==> config.mk <==
export PLATFORM = asap7
export DESIGN_NAME = uart_report_sequencer
export DESIGN_NICKNAME = d
export VERILOG_FILES = /design/src/rtl/uart_report_sequencer.sv
export SDC_FILE = /design/constraint.sdc
export NUM_CORES = 1
export LEC_CHECK = 0
export ABC_AREA = 1
export BUFFER_PORTS_ARGS = -buffer_cell BUFx2_ASAP7_75t_R
export CAP_MARGIN = 20
export CORE_MARGIN = 2
export CORE_UTILIZATION = 38
export CORNER = BC
export CTS_CLUSTER_DIAMETER = 8
export DETAILED_ROUTE_END_ITERATION = 10
export PLACE_DENSITY = 0.56
export SETUP_SLACK_MARGIN = 50.0
export SKIP_CTS_REPAIR_TIMING = 1
export SYNTH_ARGS = -nofsm -noshare
export SYNTH_HDL_FRONTEND = slang
export SYNTH_SLANG_ARGS = --single-unit
==> constraint.sdc <==
# times in ps, capacitances in fF
create_clock -name Clk -period 215 [get_ports Clk]
set_input_delay 53.75 -clock Clk [delete_from_list [all_inputs] [get_ports Clk]]
set_output_delay 53.75 -clock Clk [all_outputs]
set_load 2 [all_outputs]
==> src/rtl/uart_report_sequencer.sv <==
// rtl/uart_report_sequencer.sv - shares the UART TX byte channel between BCD report frames and echo bytes
// Optional build macro: MINI_CALC_LEADING_ZERO_BLANK_EN (leading zero digits sent as spaces).
module uart_report_sequencer #(
  parameter bit         ADD_CRLF       = 1'b1,
  parameter logic [7:0] BAD_DIGIT_CHAR = 8'h3F
) (
  input  logic       Clk,
  input  logic       Reset,
  input  logic       ReportReq,
  input  logic [3:0] Digit3,
  input  logic [3:0] Digit2,
  input  logic [3:0] Digit1,
  input  logic [3:0] Digit0,
  input  logic       EchoValid,
  input  logic [7:0] EchoData,
  output logic       EchoAck,
  output logic [7:0] TxData,
  output logic       TxValid,
  input  logic       TxAck,
  output logic       Busy,
  output logic       Overrun
);

  typedef enum logic [2:0] {
    IDLE, SEND_ECHO, SEND_D3, SEND_D2, SEND_D1, SEND_D0, SEND_CR, SEND_LF
  } state_t;

  state_t      state, stateNext;
  logic        pending;
  logic [15:0] snapshot;
  logic [15:0] frame;
  logic        lastGrantReport;
  logic [7:0]  txDataNext;
  logic        grantReport;
  logic        frameDone;
  logic        blank3, blank2, blank1;

  function automatic logic [7:0] encodeDigit(input logic [3:0] d, input logic blank);
    if (blank)
      return 8'h20;
    else if (d > 4'd9)
      return BAD_DIGIT_CHAR;
    else
      return {4'h3, d};
  endfunction

`ifdef MINI_CALC_LEADING_ZERO_BLANK_EN
  // A digit blanks only while every more significant digit was also zero.
  assign blank3 = (snapshot[15:12] == 4'd0);
  assign blank2 = (frame[15:12] == 4'd0) && (frame[11:8] == 4'd0);
  assign blank1 = blank2 && (frame[7:4] == 4'd0);
`else
  assign blank3 = 1'b0;
  assign blank2 = 1'b0;
  assign blank1 = 1'b0;
`endif

  assign TxValid = (state != IDLE);
  assign Busy    = (state != IDLE);
  assign EchoAck = (state == SEND_ECHO) && TxAck;

  always_comb begin
    stateNext   = state;
    txDataNext  = TxData;
    grantReport = 1'b0;
    frameDone   = 1'b0;
    case (state)
      IDLE: begin
        if (EchoValid && (!pending || lastGrantReport)) begin
          stateNext  = SEND_ECHO;
          txDataNext = EchoData;
        end else if (pending) begin
          grantReport = 1'b1;
          stateNext   = SEND_D3;
          txDataNext  = encodeDigit(snapshot[15:12], blank3);
        end
      end
      SEND_ECHO: if (TxAck) stateNext = IDLE;
      SEND_D3: if (TxAck) begin
        stateNext  = SEND_D2;
        txDataNext = encodeDigit(frame[11:8], blank2);
      end
      SEND_D2: if (TxAck) begin
        stateNext  = SEND_D1;
        txDataNext = encodeDigit(frame[7:4], blank1);
      end
      SEND_D1: if (TxAck) begin
        stateNext  = SEND_D0;
        txDataNext = encodeDigit(frame[3:0], 1'b0);
      end
      SEND_D0: if (TxAck) begin
        if (ADD_CRLF) begin
          stateNext  = SEND_CR;
          txDataNext = 8'h0D;
        end else begin
          stateNext = IDLE;
          frameDone = 1'b1;
        end
      end
      SEND_CR: if (TxAck) begin
        stateNext  = SEND_LF;
        txDataNext = 8'h0A;
      end
      SEND_LF: if (TxAck) begin
        stateNext = IDLE;
        frameDone = 1'b1;
      end
      default: stateNext = IDLE;
    endcase
  end

  always_ff @(posedge Clk or negedge Reset) begin
    if (!Reset) begin
      state           <= IDLE;
      TxData          <= 8'h00;
      pending         <= 1'b0;
      snapshot        <= 16'h0000;
      frame           <= 16'h0000;
      lastGrantReport <= 1'b0;
      Overrun         <= 1'b0;
    end else begin
      state   <= stateNext;
      TxData  <= txDataNext;
      Overrun <= ReportReq && pending && !grantReport;
      // A new request on the grant edge refills the slot just emptied.
      if (ReportReq && (!pending || grantReport)) begin
        pending  <= 1'b1;
        snapshot <= {Digit3, Digit2, Digit1, Digit0};
      end else if (grantReport) begin
        pending <= 1'b0;
      end
      if (grantReport)
        frame <= snapshot;
      if (EchoAck)
        lastGrantReport <= 1'b0;
      else if (frameDone)
        lastGrantReport <= 1'b1;
    end
  end

endmodule
==> flow_metrics.env, run 1 <==
export IMPL_worst_slew_pin_slew_ps=140
export IMPL_clock_latency_ps=42
export IMPL_first_iter_violations=64
export IMPL_dp_cells=404
export IMPL_whs_endpoint="snapshot[5]"
export IMPL_routed_wl_um=717
export IMPL_finalHoldViolCount=0
export IMPL_firstDrtPassIters=2
export IMPL_grtUsagem3_pct=7.99
export IMPL_area_growth_pct=36.2
export IMPL_vias=2474
export IMPL_rr_worst_depth=11
export IMPL_run_status="completed"
export IMPL_hold_class="in2reg"
export IMPL_wl_per_cell_um=1.60
export IMPL_clockBufferDepth=2
export IMPL_use_m2_pct=9.77
export IMPL_finalMaxSlewViolations=0
export IMPL_drive_gt1_share_pct=39.8
export IMPL_grt_pass1_vias=2119
export IMPL_portBuffers=40
export IMPL_post_place_ws_ps=14.5
export IMPL_overflow=0
export IMPL_numCtsBuffers=5
export IMPL_root_buffer="BUFx2"
export IMPL_power_mw=2.22
export IMPL_most_common_layout_cells="DFFASRHQNx1 (42), TIEHIx1 (42), BUFx3 (39), BUFx2 (33), NOR2x1 (29)"
export IMPL_relSlewSlack_pct=56.2
export IMPL_yosysWarnings=1
export IMPL_crit_fanout=8
export IMPL_core_um2=90.8
export IMPL_antenna_cells=0
export IMPL_dpl_hpwl_um=507
export IMPL_setup_viol=0
export IMPL_cts_tree="done"
export IMPL_io_pins=41
export IMPL_h_tree_depth=2
export IMPL_initial_core_util_pct=39.2
export IMPL_critPathLaunchType="flip-flop"
export IMPL_gp_congestion=0.555
export IMPL_async_flop_share_pct=100
export IMPL_ys_ff_latch=42
export IMPL_rsz0062_at_grt="yes"
export IMPL_holdPathStages=2
export IMPL_netlist_instances=255
export IMPL_clock_skew_ps=5.14
export IMPL_reg2reg_to="snapshot[15]"
export IMPL_max_freq_mhz=4700
export IMPL_peakVddDrop_v=0.0112
export IMPL_grt_start_max_net_pins=43
export IMPL_clkSinkCount=42
export IMPL_die_w_um=13.7
export IMPL_powerDensity_nw_per_um2=45700
export IMPL_min_from="Digit1[1]"
export IMPL_synth_distinct_cells=23
export IMPL_fin_ws_ps=2.42
export IMPL_fp_row_count=35
export IMPL_dieArea_um2=187
export IMPL_ys_flop_type="DFFASRHQNx1"
export IMPL_min_period_ps=213
export IMPL_ff2ff_setup_slack_ps=2
export IMPL_crit_arrival_ps=242
export IMPL_grt_pass1_wl_mm=1.04
export IMPL_synth_seq_area_share_pct=44.7
export IMPL_crit_required_ps=244
export IMPL_grt_use_m4_pct=2.15
export IMPL_clk_pin_slew_ps=32
export IMPL_syn_area_um2=35.6
export IMPL_route_detailed_drc=0
export IMPL_r2r_start="state[0]"
export IMPL_finalNonFillerCells=449
export IMPL_hold_ws_ps=21.8
export IMPL_finalCritPeriodShare_pct=98.9
export IMPL_nNetsFinal=407
export IMPL_dieHeight_um=13.7
export IMPL_syn_avg_cell_area_um2=0.140
export IMPL_grtUsageTotal_pct=4.34
export IMPL_via_per_inst=5.51
export IMPL_drv_cap=0
export IMPL_leakagePower_nw=27.5
export IMPL_postRouteAntennaNets=0
export IMPL_cp_end_kind="flip-flop"
export IMPL_critPathKind="reg2reg"
export IMPL_busiest_layer="M2"
-- through the flow --
stage	utilization [%]	area (um^2)	TNS, ps
finish	53.4	48.5	0
global route	53.4	48.5	-8.99
CTS	47.0	42.7	-22.2
detailed placement	46.4	42.1	0
global placement	46.4	42.1	0
floorplan	-	37.6	0
-- per-layer routing --
| layer | part of all wire [%] | wire length (um) | vias to the layer above |
|---|---|---|---|
| M7 | 0 | 0 | - |
| M6 | 0 | 0 | 0 |
| M5 | 3.3 | 24 | 0 |
| M4 | 8.2 | 59 | 23 |
| M3 | 49 | 348 | 101 |
| M2 | 40 | 285 | 1343 |
| M1 | - | - | 1007 |
-- critical path: stages, from the launching register on --
cell         delay (ps)
DFFASRHQNx1          50
BUFx3                17
INVx3                 7
NOR2x2                9
BUFx6f               13
NAND2x2              11
NAND2x2              16
NAND2x2              14
BUFx6f               17
BUFx12f              15
NAND2x2               9
OA21x2               16
-- worst max-delay path by stage --
stage	startpoint	end	slack, ps
detailed placement	state[1]	TxData[2]	15
CTS	state[0]	EchoAck	-19
global placement	state[1]	TxData[2]	17
global route	state[0]	EchoAck	-3
finish	state[0]	snapshot[15]	2
floorplan	state[1]	TxData[0]	22
-- cells by family (layout without fill, tap and decap cells) --
logic type	Yosys count	in the layout	share of synthesized area [%]
simple gates	90	90	24.8
compound gates	74	74	22.0
flops	42	42	44.7
xor+xnor	1	1	0.450
other cells	1	42	0.123
buf+inv	47	130	7.90
-- power breakdown --
group,internal (mW),switching [mW],leakage (nW),total [mW]
Clock,0.0409,0.107,0.397,0.148
Sequential,0.510,0.132,5.03,0.642
Combinational,0.701,0.726,22.1,1.43
-- sequential cells by signal, indices dropped and copies added, names as in the netlist --
signal / count
Overrun: 1
TxData: 8
frame: 12
lastGrantReport: 1
pending: 1
snapshot: 16
state: 3
-- cell type report --
cell class | instances | area (um^2)
clock buffers | 5 | 0.365
clock inverters | 3 | 0.248
fillers | 539 | 42.4
inverters | 36 | 1.84
multi-input cells | 165 | 17.7
flip-flops and latches | 42 | 15.9
well taps | 70 | 2.04
tie cells | 42 | 1.84
repair buffers | 86 | 8.57
-- cells in the mapped netlist (2+ instances only) --
| master | count | share of area [%] |
|---|---|---|
| OA21x2 | 18 | 5.2 |
| AND3x1 | 6 | 1.5 |
| NOR2x1 | 32 | 7.9 |
| AOI21x1 | 9 | 2.9 |
| INVx1 | 33 | 4.1 |
| DFFASRHQNx1 | 42 | 45 |
| BUFx6f | 4 | 1.6 |
| AO21x1 | 19 | 4.7 |
| NOR3x1 | 2 | 0.90 |
| NAND2x1 | 34 | 8.4 |
| OAI21x1 | 27 | 8.8 |
| INVx2 | 2 | 0.33 |
| BUFx2 | 4 | 0.82 |
| NAND2x2 | 9 | 3.7 |
| BUFx3 | 3 | 0.74 |
| NAND3x1 | 2 | 0.90 |
| NOR2x2 | 2 | 0.82 |
| AND2x2 | 2 | 0.49 |
(Power assumes the default switching activity.)
==> inputs of run 2 (changes only) <==
==> constraint.sdc (replaced) <==
# times in ps, capacitances in fF
create_clock -name Clk -period 215 [get_ports Clk]
set_input_delay 53.75 -clock Clk [delete_from_list [all_inputs] [get_ports Clk]]
set_output_delay 53.75 -clock Clk [all_outputs]
set_load 1 [all_outputs]
==> run 2 against run 1 <==
Net effect: non-clock buffer count fell by 2; utilization is 0.82 points higher; hold slack got worse by 0.29 ps; critical path depth shrank 7; total power rose by 1.7%; clock skew rose by 0.22 ps; via count down 0.20%; global-route usage unchanged; largest cell class unchanged; largest power group unchanged.
==> flow_metrics.env, run 2 (same netlist as run 1, synthesis figures left out) <==
export IMPL_clkSinkCount=42
export IMPL_nNetsFinal=405
export IMPL_post_place_ws_ps=14.5
export IMPL_h_tree_depth=2
export IMPL_dpl_hpwl_um=507
export IMPL_drv_cap=0
export IMPL_clk_pin_slew_ps=31
export IMPL_max_freq_mhz=4740
export IMPL_crit_arrival_ps=157
export IMPL_largest_register_ffs=16
export IMPL_cts_tree="done"
export IMPL_clockBufferDepth=2
export IMPL_portBuffers=40
export IMPL_post_route_util_pct=54.2
export IMPL_cp_top_family="flip-flops"
export IMPL_rsz0062_at_grt="yes"
export IMPL_regMostFlops="snapshot"
export IMPL_critPathKind="reg2out"
export IMPL_critPathLaunchType="flip-flop"
export IMPL_finalMaxSlewViolations=0
export IMPL_core_um2=90.8
export IMPL_postRouteAntennaNets=0
export IMPL_run_status="completed"
export IMPL_numCtsBuffers=5
export IMPL_most_common_layout_cells="DFFASRHQNx1 (42), TIEHIx1 (42), BUFx2 (34), BUFx3 (34), NAND2x2 (32)"
export IMPL_clock_skew_ps=5.35
export IMPL_fin_ws_ps=4.06
export IMPL_grtUsageTotal_pct=4.34
export IMPL_route_detailed_drc=0
export IMPL_grt_start_max_net_pins=43
export IMPL_overflow=0
export IMPL_routed_wl_um=710
export IMPL_gp_congestion=0.555
export IMPL_dp_cells=404
export IMPL_powerDensity_nw_per_um2=45800
export IMPL_area_growth_pct=38.2
export IMPL_crit_required_ps=161
export IMPL_setup_viol=0
export IMPL_peakVddDrop_v=0.0115
export IMPL_cp_slowest_stage_delay_ps=50
export IMPL_crit_chain="BUFx6f, NOR2x2, AND3x1, BUFx3"
export IMPL_first_iter_violations=68
export IMPL_grt_pass1_wl_mm=1.04
export IMPL_dieHeight_um=13.7
export IMPL_relSlewSlack_pct=55.9
export IMPL_drive_gt1_share_pct=43.5
export IMPL_worst_slew_pin_slew_ps=141
export IMPL_clock_latency_ps=42
export IMPL_via_per_inst=5.52
export IMPL_vias=2469
export IMPL_antenna_cells=0
export IMPL_grt_pass1_vias=2119
export IMPL_finalHoldViolCount=0
export IMPL_crit_buf_inv=2
export IMPL_die_w_um=13.7
export IMPL_leakagePower_nw=27.8
export IMPL_io_pins=41
export IMPL_crit_fanout=3
export IMPL_initial_core_util_pct=39.2
export IMPL_dieArea_um2=187
export IMPL_root_buffer="BUFx2"
export IMPL_hold_class="in2reg"
export IMPL_min_period_ps=211
export IMPL_finalCritPeriodShare_pct=98.1
export IMPL_biggestRegsByFlops="snapshot: 16 flops, frame: 12 flops, TxData: 8 flops"
export IMPL_hold_ws_ps=21.5
export IMPL_firstDrtPassIters=2
export IMPL_finalNonFillerCells=447
export IMPL_cp_end_kind="output pin"
export IMPL_crit_slowest_cell="DFFASRHQNx1"
export IMPL_fp_row_count=35
export IMPL_wl_per_cell_um=1.59
[run 2: cell count changes in the layout (fill, tap and decap cells not counted), moves of 2 or more]
cell     previous run  this run
NOR2x1             29        27
NOR2x2              5         7
NAND2x2            20        32
NAND2x1            23        11
BUFx3              39        34
[run 2: routing by layer]
metal	wire, um	part of all wire [%]	track usage, %	vias to the layer above
M7	0	0	0	-
M6	0	0	0	0
M5	24	3.4	1.43	0
M4	58	8.2	2.15	23
M3	344	48	7.99	100
M2	283	40	9.77	1343
M1	-	-	-	1003
[run 2: power by group]
group / total [mW] / internal, mW / switching, mW / leakage (nW)
combinational: 1.46 / 0.721 / 0.739 / 22.4
sequential: 0.648 / 0.510 / 0.138 / 5.03
clock: 0.147 / 0.0409 / 0.106 / 0.397
[run 2: cell type report]
class | instances | area, um^2
well taps | 70 | 2.04
clock buffers | 5 | 0.365
clock inverters | 3 | 0.248
repair buffers | 84 | 8.47
multi-input cells | 165 | 18.5
fillers | 533 | 41.6
tie cells | 42 | 1.84
flip-flops and latches | 42 | 15.9
inverters | 36 | 1.87
[run 2: path summary, 6_finish.rpt]
path	from	endpoint	slack (ps)	cells past startpoint
worst max-delay path	state[0]	EchoAck	4	4
worst min-delay path	EchoData[6]	TxData[6]	22	3
worst max register to register	state[2]	TxData[4]	18	8
worst min register to register	TxData[4]	TxData[4]	39	1
max in group asynchronous	Reset	TxData[4]	150	1
min in group asynchronous	Reset	frame[5]	33	1
[run 2: tightest hold or removal path, delay by kind of cell]
kind            cells  cell delay, ps
compound gates      1               7
simple gates        1               7
buf+inv             1              11
[run 2: metrics by stage]
| stage | setup TNS, ps | total power [mW] | instance area [um^2] |
|---|---|---|---|
| 4_1_cts | -17.4 | 1.86 | 42.7 |
| 2_1_floorplan | 0 | 1.59 | 37.6 |
| 5_1_grt | -1.68 | 2.34 | 49.2 |
| 6_report | 0 | 2.26 | 49.2 |
| 3_5_place_dp | 0 | 1.72 | 42.1 |
| 3_3_place_gp | 0 | 1.71 | 42.1 |
